==> config.mk <==
export PLATFORM = ihp-sg13g2
export DESIGN_NAME = int_res_mem_arbiter
export DESIGN_NICKNAME = d
export VERILOG_FILES = /design/src/rtl/int_res_mem_arbiter.sv
export SDC_FILE = /design/constraint.sdc
export NUM_CORES = 1
export LEC_CHECK = 0
export BUFFER_PORTS_ARGS = -buffer_cell sg13g2_buf_2
export CAP_MARGIN = 20
export CORE_MARGIN = 24
export CORE_UTILIZATION = 50
export DETAILED_ROUTE_END_ITERATION = 8
export GPL_ROUTABILITY_DRIVEN = 1
export HOLD_SLACK_MARGIN = 0.08
export PLACE_DENSITY = 0.85
export SLEW_MARGIN = 5
export SYNTH_ARGS = -nofsm -noshare
export SYNTH_HDL_FRONTEND = slang
export SYNTH_SLANG_ARGS = --single-unit
==> constraint.sdc <==
create_clock -name clk -period 6.2 [get_ports clk]
set_input_delay 1.24 -clock clk [delete_from_list [all_inputs] [get_ports clk]]
set_output_delay 1.24 -clock clk [all_outputs]
set_load 0.005 [all_outputs]
==> src/rtl/int_res_mem_arbiter.sv <==
// Round-robin arbiter that shares one synchronous memory port among NUM_REQ requesters.
// A requester can lock the port for a burst of up to MAX_LOCK granted cycles.
module int_res_mem_arbiter #(
  parameter int NUM_REQ  = 3,
  parameter int ADDR_W   = 15,
  parameter int DATA_W   = 16,
  parameter int MAX_LOCK = 16
) (
  input  logic                        clk,
  input  logic                        rst,
  input  logic [NUM_REQ-1:0]          req,
  input  logic [NUM_REQ-1:0]          we,
  input  logic [NUM_REQ-1:0]          lock,
  input  logic [NUM_REQ*ADDR_W-1:0]   addr,
  input  logic [NUM_REQ*DATA_W-1:0]   wdata,
  output logic [NUM_REQ-1:0]          gnt,
  output logic [NUM_REQ-1:0]          rvalid,
  output logic [DATA_W-1:0]           rdata,
  output logic                        mem_en,
  output logic                        mem_we,
  output logic [ADDR_W-1:0]           mem_addr,
  output logic [DATA_W-1:0]           mem_wdata,
  input  logic [DATA_W-1:0]           mem_rdata
);
  localparam int PTR_W = $clog2(NUM_REQ);
  localparam int CNT_W = $clog2(MAX_LOCK + 1);

  typedef enum logic [1:0] {IDLE, OPEN, LOCKED} state_t;

  state_t               state_q, state_d;
  logic [PTR_W-1:0]     owner_q, owner_d;
  logic [PTR_W-1:0]     rr_q, rr_d;
  logic [CNT_W-1:0]     cnt_q, cnt_d, cnt_n;
  logic                 excl_q, excl_d;

  logic [NUM_REQ-1:0]   elig, excl_mask;
  logic [PTR_W-1:0]     win;
  logic                 win_vld, cont;

  logic [1:0]                rd_vld_q;
  logic [1:0][PTR_W-1:0]     rd_tag_q;

  function automatic logic [PTR_W-1:0] nxt(input logic [PTR_W-1:0] i);
    return (int'(i) == NUM_REQ - 1) ? '0 : i + PTR_W'(1);
  endfunction

  always_comb begin
    state_d   = state_q;
    owner_d   = owner_q;
    rr_d      = rr_q;
    cnt_d     = cnt_q;
    cnt_n     = '0;
    excl_d    = 1'b0;
    win       = '0;
    win_vld   = 1'b0;
    cont      = 1'b0;
    gnt       = '0;
    excl_mask = '0;
    excl_mask[owner_q] = 1'b1;
    elig      = rst ? '0 : req;
    // A force-released owner sits out one cycle, but only if someone else is waiting.
    if (excl_q && ((elig & ~excl_mask) != '0))
      elig = elig & ~excl_mask;

    if (!rst && state_q == LOCKED && req[owner_q] && lock[owner_q]) begin
      cont    = 1'b1;
      win     = owner_q;
      win_vld = 1'b1;
    end else begin
      for (int k = 0; k < NUM_REQ; k++) begin
        if (!win_vld && elig[(int'(rr_q) + k) % NUM_REQ]) begin
          win     = PTR_W'((int'(rr_q) + k) % NUM_REQ);
          win_vld = 1'b1;
        end
      end
    end

    if (win_vld) begin
      gnt[win] = 1'b1;
      if (!cont) rr_d = nxt(win);
      if (lock[win]) begin
        cnt_n   = cont ? cnt_q + CNT_W'(1) : CNT_W'(1);
        owner_d = win;
        if (cnt_n >= CNT_W'(MAX_LOCK)) begin
          state_d = OPEN;
          cnt_d   = '0;
          excl_d  = 1'b1;
          rr_d    = nxt(win);
        end else begin
          state_d = LOCKED;
          cnt_d   = cnt_n;
        end
      end else begin
        state_d = OPEN;
        cnt_d   = '0;
      end
    end

    if (req == '0) begin
      state_d = IDLE;
      cnt_d   = '0;
    end
  end

  always_ff @(posedge clk or posedge rst) begin
    if (rst) begin
      state_q   <= IDLE;
      owner_q   <= '0;
      rr_q      <= '0;
      cnt_q     <= '0;
      excl_q    <= 1'b0;
      mem_en    <= 1'b0;
      mem_we    <= 1'b0;
      mem_addr  <= '0;
      mem_wdata <= '0;
      rd_vld_q  <= '0;
      rd_tag_q  <= '0;
    end else begin
      state_q  <= state_d;
      owner_q  <= owner_d;
      rr_q     <= rr_d;
      cnt_q    <= cnt_d;
      excl_q   <= excl_d;
      mem_en   <= win_vld;
      mem_we   <= win_vld & we[win];
      if (win_vld) begin
        mem_addr  <= addr[int'(win)*ADDR_W +: ADDR_W];
        mem_wdata <= wdata[int'(win)*DATA_W +: DATA_W];
      end
      // Stage 0 aligns with the memory command, stage 1 with the returned data.
      rd_vld_q    <= {rd_vld_q[0], win_vld & ~we[win]};
      rd_tag_q[1] <= rd_tag_q[0];
      rd_tag_q[0] <= win;
    end
  end

  always_comb begin
    rvalid = '0;
    rdata  = '0;
    if (rd_vld_q[1]) begin
      rvalid[rd_tag_q[1]] = 1'b1;
      rdata               = mem_rdata;
    end
  end
endmodule

==> flow_summary.toml, run 1 <==
[placement]
global_placer_s_final_weighted_congestion = 0.610
detailed_place_hpwl_um = 13200
port-buffer-count = 174

[floorplan]
pin_count = 175
initial_utilization = 0.529
area_of_the_die_um2 = 23000
core_um2 = 10100
tapcell.inserted = 0
floorplan.rows = 26
floorplan.die.width_um = 152
chipHeight_um = 152

[drt]
drt-pass1-iter-count = 4
num_vias = 3056
detail_route.wirelength_um = 15100
drc_errors = 0
detailed_route_vias_per_instance = 5.62
routedWlPerCell_um = 27.8
wl_metal2_um = 7130
first_iter_violations = 162
detail-route-antenna-nets = 0
wl_metal4_um = 541
metal3RoutedLength_um = 7440

[sta]
report.final.slew_viol_count = 0
fin_hold_ws_ns = 0.199
rsz0062_at_grt = "false"
worst_pin_slew_ns = 0.359
final.setup.tns_ns = 0
max_freq_mhz = 271
setup_viol = 0
finalWorstPathRequiredPeriod_ns = 3.70
hold_viol = 0
drv_fanout = 0
period_share = 0.596
fin_worst_skew_ns = 0.00808
timing.slew.headroom = 0.857

[critical_path]
classification_of_the_worst_setup_path = "input pin to output pin"
timing.critical_path.cells = "buf_2, nor2_1, or4_1, a221oi_1, or2_1, nor2_1, buf_2"
critPathLaunchType = "input pin"
cp_num_buf_inv = 2
crit_required_ns = 4.96
timing.critical_path.max_delay_family = "simple AND/OR/NAND/NOR gates"
critPathCaptureType = "output pin"
cpPeakStageDelay_ns = 0.35
critical_path_peak_fanout = 8
critical-path-slowest-cell = "sg13g2_a221oi_1"
worstPathArrival_ns = 2.46

[run_status]
outcome = "finished clean"

[global_route]
number_of_antenna_violations_at_the_first_check_in_global_routing = 0
grtUsageTotal = 0.0868
grt_pass1_wl_um = 22400
grt_max_degree = 9
globalRoute.totalOverflow = 0
first_global_vias = 3181

[pwr]
worst_ir_drop_vdd_uv = 1380
power.density_nw_per_um2 = 116
leakagePower_nw = 235

[synthesis]
ys_seq_elements = 50
post_synth_mux_area_share = 0.117
synth.yosys.seq_area_share = 0.456
ys_types = 25
synthesis.area_per_instance_um2 = 15.7
number_of_warnings_printed_during_yosys_synthesis = 1
synth_simple_gate_area_frac = 0.128
synth_nets = 462
combinational_family_with_the_most_area_after_synthesis = "compound AO/OA/AOI/OAI gates"
synth_xor_area_frac = 0
compound_gate_portion_of_the_synthesized_area = 0.170
mapped_cells = 342
syn-cell-area_um2 = 5370

[finish]
register_area_um2 = 2450
nNetsFinal = 660
num_antenna_cells = 0
multiInputGateArea_um2 = 2230
syn_to_final_growth_pct = 31.3
fill_cells = 514
drive_above_1_share = 0.346

[clock_tree]
post_cts_hold_buffer_count = 0
post_cts_resize_count = 0
clock_sink_count = 50
clk_root_buffer_cell = "sg13g2_buf_4"
cts.repair_timing.setup_buffer_count = 0
cts-buffers-inserted = 9
max-clock-path-buffers = 2
cts_tree = "built"
clock_latency_ns = 0.23
h-tree-depth = 3
clock_transition_at_the_registers_of_the_reported_paths_ns = 0.05

[run]
max_capacitance_violation_count = 0

[hold_path]
type_of_the_most_critical_hold_path = "flip-flop to flip-flop"
[final cells by class]
cell class              count  area share
clock buffers               9      0.0185
clock inverters             6     0.00463
inverters                  73      0.0564
multi-input cells         200       0.316
flip-flops and latches     50       0.347
repair buffers            206       0.257
[metrics by stage]
step / util / power, mW / cell area [um2] / instances / setup slack (ns)
final: 0.695 / 0.820 / 7050 / 544 / 2.50
after global routing: 0.695 / 0.858 / 7050 / 544 / 2.38
after CTS: 0.695 / 0.823 / 7050 / 544 / 2.53
after detailed placement: 0.679 / 0.700 / 6890 / 529 / 2.53
after global placement: 0.679 / 0.693 / 6890 / 529 / 2.57
after floorplan: - / 0.613 / 5370 / 342 / 2.02
[logic make-up (layout without fill, tap and decap cells)]
| kind of cell | Yosys count | after routing |
|---|---|---|
| AOI/OAI and AO/OA | 89 | 89 |
| DFF | 50 | 50 |
| and+or+nand+nor | 77 | 77 |
| buffers and inverters | 92 | 294 |
| muxes | 34 | 34 |
[registers in the layout (all words and copies together) (netlist names), 2 cells and up]
| signal | flops |
|---|---|
| mem_wdata | 16 |
| mem_addr | 15 |
| cnt_q | 4 |
| rd_tag_q | 4 |
| owner_q | 2 |
| rd_vld_q | 2 |
| rr_q | 2 |
| state_q | 2 |
[per-layer routing]
layer,global-route usage,vias to the layer above,part of all wire
Metal5,0,-,0
Metal4,0.000773,0,0.036
Metal1,-,1590,-
Metal2,0.199,1364,0.47
Metal3,0.152,102,0.49
[worst paths after layout]
| check | from | to | slack, ns | cells past startpoint |
|---|---|---|---|---|
| worst min register to register | rd_tag_q[0] | rd_tag_q[2] | 0.20 | 0 |
| worst max-delay path | req[1] | gnt[0] | 2.50 | 7 |
| worst max register to register | owner_q[0] | mem_addr[10] | 3.58 | 12 |
| worst min-delay path | rd_tag_q[0] | rd_tag_q[2] | 0.20 | 0 |
| max in group asynchronous | rst | mem_addr[13] | 4.10 | 5 |
| min in group asynchronous | rst | rd_tag_q[0] | 1.38 | 2 |
[report_power, final]
group	total [mW]	internal [mW]	switching, mW
registers	0.518	0.498	0.0201
logic	0.176	0.0917	0.0844
clock network	0.126	0.0564	0.0695
total	0.820	0.646	0.174
[cells in the mapped netlist]
master,n,area share
sg13g2_inv_1,73,0.074
sg13g2_nand4_1,3,0.0061
sg13g2_a21o_1,5,0.012
sg13g2_nor2b_1,5,0.0085
sg13g2_nor2_1,14,0.019
sg13g2_or4_1,1,0.0027
sg13g2_nor3_1,6,0.010
sg13g2_mux2_1,29,0.098
sg13g2_o21ai_1,41,0.069
sg13g2_and3_1,1,0.0024
sg13g2_buf_1,10,0.014
sg13g2_nand3_1,4,0.0068
sg13g2_nand3b_1,4,0.0095
sg13g2_a22oi_1,35,0.071
sg13g2_nand2_1,8,0.011
sg13g2_dfrbpq_1,50,0.46
sg13g2_a221oi_1,5,0.014
sg13g2_mux2_2,5,0.019
sg13g2_buf_8,2,0.0088
sg13g2_nand2b_1,5,0.0085
sg13g2_and2_1,18,0.030
sg13g2_buf_16,3,0.025
sg13g2_buf_2,4,0.0068
sg13g2_a21oi_1,3,0.0051
sg13g2_or2_1,8,0.014
[cell usage in the layout (no fill, tap or decap)]
cell type	n
sg13g2_a21o_1	5
sg13g2_a21oi_1	3
sg13g2_a221oi_1	5
sg13g2_a22oi_1	35
sg13g2_and2_1	18
sg13g2_and3_1	1
sg13g2_buf_1	32
sg13g2_buf_2	174
sg13g2_buf_4	9
sg13g2_dfrbpq_1	50
sg13g2_inv_1	79
sg13g2_mux2_1	29
sg13g2_mux2_2	5
sg13g2_nand2_1	8
sg13g2_nand2b_1	5
sg13g2_nand3_1	4
sg13g2_nand3b_1	4
sg13g2_nand4_1	3
sg13g2_nor2_1	14
sg13g2_nor2b_1	5
sg13g2_nor3_1	6
sg13g2_o21ai_1	41
sg13g2_or2_1	8
sg13g2_or4_1	1
Note: power is estimated with default switching activity, not from simulation.
==> run 2: changes to the inputs <==
- CORE_UTILIZATION: 50 -> 43
- PLACE_DENSITY: 0.85 -> 0.78
- clock period: 6.2 -> 3.1 ns (I/O delays scaled with it)
==> flow_summary.toml, run 2 (synthesis results as in run 1) <==
[clock_tree]
clock_transition_at_the_registers_of_the_reported_paths_ns = 0.05
clock_sink_count = 50
max-clock-path-buffers = 2
clk_root_buffer_cell = "sg13g2_buf_4"
cts.repair_timing.setup_buffer_count = 0
h-tree-depth = 3
cts_tree = "built"
post_cts_hold_buffer_count = 0
post_cts_resize_count = 0
clock_latency_ns = 0.23
cts-buffers-inserted = 9

[global_route]
globalRoute.totalOverflow = 0
grtUsageTotal = 0.0765
grt_pass1_wl_um = 21800
number_of_antenna_violations_at_the_first_check_in_global_routing = 0
grt_max_degree = 9
first_global_vias = 3129

[drt]
detail-route-antenna-nets = 0
drt-pass1-iter-count = 4
first_iter_violations = 183
drc_errors = 0
detailed_route_vias_per_instance = 5.48
routedWlPerCell_um = 27.5
num_vias = 2983
detail_route.wirelength_um = 15000

[placement]
placed_cell_area_um2 = 6890
global_placer_s_final_weighted_congestion = 0.624
number_of_instances_in_the_placed_design = 529
port-buffer-count = 174
detailed_place_hpwl_um = 13000

[finish]
register_area_um2 = 2450
mostFrequentLayoutCell = "sg13g2_buf_2"
finish.utilization = 0.598
fill_cells = 655
flip_flop_count_of_the_largest_register_after_layout = 16
max_flop_register = "mem_wdata"
syn_to_final_growth_pct = 31.3
final_cell_mix = "sg13g2_buf_2 (174), sg13g2_inv_1 (79), sg13g2_dfrbpq_1 (50)"
fin_cells = 544
num_antenna_cells = 0
top_regs = "mem_wdata (16), mem_addr (15)"
multiInputGateArea_um2 = 2230
nNetsFinal = 660
drive_above_1_share = 0.346
final_area_um2 = 7050

[floorplan]
chipHeight_um = 160
floorplan.rows = 28
initial_utilization = 0.456
tapcell.inserted = 0
core_um2 = 11800
area_of_the_die_um2 = 25500
pin_count = 175
floorplan.die.width_um = 160

[sta]
fin_worst_skew_ns = 0.00695
worst_pin_slew_ns = 0.401
hold_viol = 0
report.final.slew_viol_count = 0
timing.slew.headroom = 0.840
finalWorstPathRequiredPeriod_ns = 2.48
rsz0062_at_grt = "false"
period_share = 0.800
max_freq_mhz = 403
setup_viol = 0
drv_fanout = 0
final.setup.tns_ns = 0

[critical_path]
crit_path_end = "gnt[0]"
crit_start = "req[1]"
worstPathArrival_ns = 1.86
r2r_start = "owner_q[0]"
crit_required_ns = 2.48
r2r-end = "mem_wdata[6]"
worst-r2r-cell-count = 10
critPathLaunchType = "input pin"
rrSetupSlack_ns = 0.96
critPathCaptureType = "output pin"
classification_of_the_worst_setup_path = "input pin to output pin"
critical_path_peak_fanout = 7

[pwr]
worst_ir_drop_vdd_uv = 3130
leakagePower_nw = 335
power.density_nw_per_um2 = 232

[hold_path]
type_of_the_most_critical_hold_path = "flip-flop to flip-flop"

[run]
max_capacitance_violation_count = 0

[run_status]
outcome = "finished clean"
==> run 2: cell counts in the layout (fill, tap and decap cells not counted) <==
No cell type changed its count.
==> run 2: power by group <==
| group | internal [mW] | switching (mW) |
|---|---|---|
| clock network | 0.113 | 0.139 |
| logic | 0.183 | 0.169 |
| registers | 0.996 | 0.0385 |
| total | 1.29 | 0.346 |
==> run 2: layer usage <==
layer | share of wire | routed length (um) | GRT usage | vias to the layer above
Metal5 | 0 | 0 | 0 | -
Metal4 | 0.010 | 155 | 0.000349 | 0
Metal3 | 0.51 | 7590 | 0.138 | 42
Metal2 | 0.48 | 7220 | 0.170 | 1359
Metal1 | - | - | - | 1582
==> run 2: worst min-delay path by stage <==
| stage | end | cells past startpoint | startpoint | slack (ns) |
|---|---|---|---|---|
| after floorplan | rd_tag_q[2] | 0 | rd_tag_q[0] | 0.18 |
| after CTS | rd_tag_q[2] | 0 | rd_tag_q[0] | 0.20 |
| after global placement | rd_vld_q[1] | 0 | rd_vld_q[0] | 0.18 |
| final | rd_tag_q[2] | 0 | rd_tag_q[0] | 0.20 |
| after global routing | rd_vld_q[1] | 0 | rd_vld_q[0] | 0.21 |
| after detailed placement | rd_tag_q[2] | 0 | rd_tag_q[0] | 0.19 |
==> run 2: cell type report <==
class                           instances  area share
Inverter                               73      0.0564
Sequential cell                        50       0.347
Timing Repair Buffer                  206       0.257
Clock buffer                            9      0.0185
Multi-Input combinational cell        200       0.316
Clock inverter                          6     0.00463
==> run 2: through the flow <==
stage / power, mW / hold WS (ns) / worst slack [ns]
global route: 1.71 / 0.210 / 0.521
global placement: 1.39 / 0.184 / 0.663
CTS: 1.64 / 0.199 / 0.643
detailed placement: 1.40 / 0.186 / 0.597
finish: 1.64 / 0.197 / 0.620
floorplan: 1.23 / 0.184 / 0.163
==> run 2: worst max-delay path: stages <==
cell	delay, ns
sg13g2_buf_2	0.09
sg13g2_nor2_1	0.04
sg13g2_or4_1	0.23
sg13g2_a221oi_1	0.24
sg13g2_nand3_1	0.17
sg13g2_o21ai_1	0.20
sg13g2_nor2_1	0.15
sg13g2_buf_2	0.11
==> run 3: changes to the inputs <==
- ABC_AREA: unset -> 1
- CORE_UTILIZATION: 43 -> 48
- PLACE_DENSITY: 0.78 -> 0.81
- clock period: 3.1 -> 2.3 ns (I/O delays scaled with it)
==> flow_summary.toml, run 3 <==
[synthesis]
synth_common_cells = "sg13g2_inv_1 (103), sg13g2_o21ai_1 (69), sg13g2_nand3_1 (56)"
top_area_cells_in_the_synthesized_netlist = "sg13g2_dfrbpq_1 (43%), sg13g2_o21ai_1 (11%), sg13g2_inv_1 (9.9%), sg13g2_nand3_1 (9.0%), sg13g2_nand2_1 (6.3%)"
synth.yosys.seq_area_share = 0.432
synth.largest_area_cell = "sg13g2_dfrbpq_1"
mapped_cells = 453
compound_gate_portion_of_the_synthesized_area = 0.171
ys_seq_elements = 50
post_synth_mux_area_share = 0
synth_nets = 573
number_of_warnings_printed_during_yosys_synthesis = 1
synth_largest_type_area_fraction = 0.432
combinational_family_with_the_most_area_after_synthesis = "simple AND/OR/NAND/NOR gates"
synth.most_common_cell = "sg13g2_inv_1"
ys_types = 24
synth_top_flop_cell = "sg13g2_dfrbpq_1"
synth_xor_area_frac = 0
synthesis.area_per_instance_um2 = 12.5
synth_simple_gate_area_frac = 0.255
syn-cell-area_um2 = 5670

[clock_tree]
clk_root_buffer_cell = "sg13g2_buf_4"
clock_latency_ns = 0.23
cts-buffers-inserted = 9
clock_transition_at_the_registers_of_the_reported_paths_ns = 0.05
h-tree-depth = 3
post_cts_hold_buffer_count = 0
max-clock-path-buffers = 2
cts_tree = "built"
clock_sink_count = 50

[run]
max_capacitance_violation_count = 0

[critical_path]
cpPeakStageDelay_ns = 0.16
rrSetupSlack_ns = 0.25
timing.critical_path.cells = "buf_2, nor2b_2, nand2_1, nand3_1, nand3_1, nand3_1, nand3_1, buf_1, nand3_1, nand3_1, nand2_2, inv_4, nor3_1, buf_2"
timing.critical_path.mode_cell = "sg13g2_nand3_1"
worstPathArrival_ns = 1.73
crit_required_ns = 1.84
critPathLaunchType = "input pin"
critPathCaptureType = "output pin"
classification_of_the_worst_setup_path = "input pin to output pin"
critical_path_peak_fanout = 7
critical-path-slowest-cell = "sg13g2_nand3_1"

[drt]
highest-signal-layer = "Metal5"
detail_route.wirelength_um = 16200
detailed_route_vias_per_instance = 5.19
drc_errors = 0
wl_metal2_um = 8430
routedWlPerCell_um = 23.8
wl_metal4_um = 762
metal3RoutedLength_um = 7000
first_iter_violations = 233
drt-pass1-iter-count = 5
detail-route-antenna-nets = 0
num_vias = 3532

[run_status]
outcome = "finished clean"

[finish]
flip_flop_count_of_the_largest_register_after_layout = 16
syn_to_final_growth_pct = 36.3
drive_above_1_share = 0.299
top_regs = "mem_wdata (16), mem_addr (15)"
nNetsFinal = 796
max_flop_register = "mem_wdata"
num_antenna_cells = 0
mostFrequentLayoutCell = "sg13g2_buf_2"
finish.utilization = 0.673
final_cell_mix = "sg13g2_buf_2 (178), sg13g2_inv_1 (108), sg13g2_o21ai_1 (69)"

[sta]
drv_fanout = 0
worst_pin_slew_ns = 0.223
period_share = 0.950
hold_viol = 0
fin_worst_skew_ns = 0.00624
report.final.slew_viol_count = 0
max_freq_mhz = 458
fin_hold_ws_ns = 0.193
finalWorstPathRequiredPeriod_ns = 2.19
timing.slew.headroom = 0.911
setup_viol = 0
final.setup.tns_ns = 0

[global_route]
grtUsageTotal = 0.0891
number_of_antenna_violations_at_the_first_check_in_global_routing = 0
first_global_vias = 3543
globalRoute.totalOverflow = 0
grt_pass1_wl_um = 24000
grt_max_degree = 9

[pwr]
report.power.total_mw = 4.35
share_of_power_burned_in_the_clock_network = 0.080
leakagePower_nw = 280
power.net_switching_mw = 1.53
power.internal_mw = 2.81
power_switching_share = 0.353
worst_ir_drop_vdd_uv = 8150
power.density_nw_per_um2 = 562
power.share.combinational = 0.488
power.share.sequential = 0.431

[floorplan]
floorplan.rows = 28
area_of_the_die_um2 = 24600
tapcell.inserted = 0
pin_count = 175
floorplan.die.width_um = 157
core_um2 = 11500
chipHeight_um = 157
initial_utilization = 0.494

[placement]
global_placer_s_final_weighted_congestion = 0.591
detailed_place_hpwl_um = 13800
port-buffer-count = 174

[hold_path]
type_of_the_most_critical_hold_path = "flip-flop to flip-flop"
==> run 3: cell count changes after synthesis, sizes merged, moves of 17 or more <==
cell | previous run | this run
mux2 | 34 | 0
nand2b | 5 | 31
o21ai | 41 | 69
nand3 | 4 | 56
inv | 73 | 104
a22oi | 35 | 1
nand2 | 8 | 52
a21oi | 3 | 34
and2 | 18 | 1
==> run 3: final cells by class <==
type	instances	area [um2]
sequential	50	2450
multi-input combinational	276	2430
clock buffer	9	131
timing repair buffer	235	2110
clock inverter	6	32.7
inverter	104	573
fill	613	3750
==> run 3: cell families (layout without fill, tap and decap cells) <==
family	count (synthesis)	after routing
AO/OA/AOI/OAI	106	106
buffers and inverters	127	354
flip-flops	50	50
AND/OR/NAND/NOR	170	170
==> run 3: critical path, delay by kind of cell <==
kind	cells	cell delay [ns]
buf+inv	4	0.34
simple gates	10	0.92
==> run 3: what timing repair did <==
action                                  CTS  global route
setup buffers                             0             9
endpoints found under the setup margin    0             4
gates resized for setup                   0             8
==> run 3: worst paths after layout <==
path | start | to | cells after the start
worst min-delay path | rd_vld_q[0] | rd_vld_q[1] | 0
worst min register to register | rd_vld_q[0] | rd_vld_q[1] | 0
min in group asynchronous | rst | owner_q[1] | 2
max in group asynchronous | rst | mem_addr[3] | 6
worst max-delay path | req[1] | gnt[0] | 14
worst max register to register | owner_q[1] | mem_addr[1] | 20
==> run 3: per-stage QoR <==
stage / setup WS, ns / std cells / instance area [um2]
floorplan: 0.0735 / 453 / 5670
global placement: 0.173 / 656 / 7470
detailed placement: 0.0236 / 656 / 7470
CTS: 0.0892 / 671 / 7630
global route: -0.0186 / 680 / 7730
finish: 0.114 / 680 / 7730
==> run 3: power by group through the flow <==
stage	Combinational, mW	Clock (mW)	Sequential (mW)
2_1_floorplan	1.26	0	1.88
6_report	2.12	0.350	1.87
4_1_cts	2.09	0.359	1.87
3_3_place_gp	2.00	0	1.88
3_5_place_dp	2.08	0	1.89
5_1_grt	2.40	0.390	1.90
==> run 3: per-layer routing <==
metal	global-route usage	vias up
Metal5	0	-
Metal3	0.129	104
Metal2	0.235	1509
Metal4	0.00506	2
Metal1	-	1917
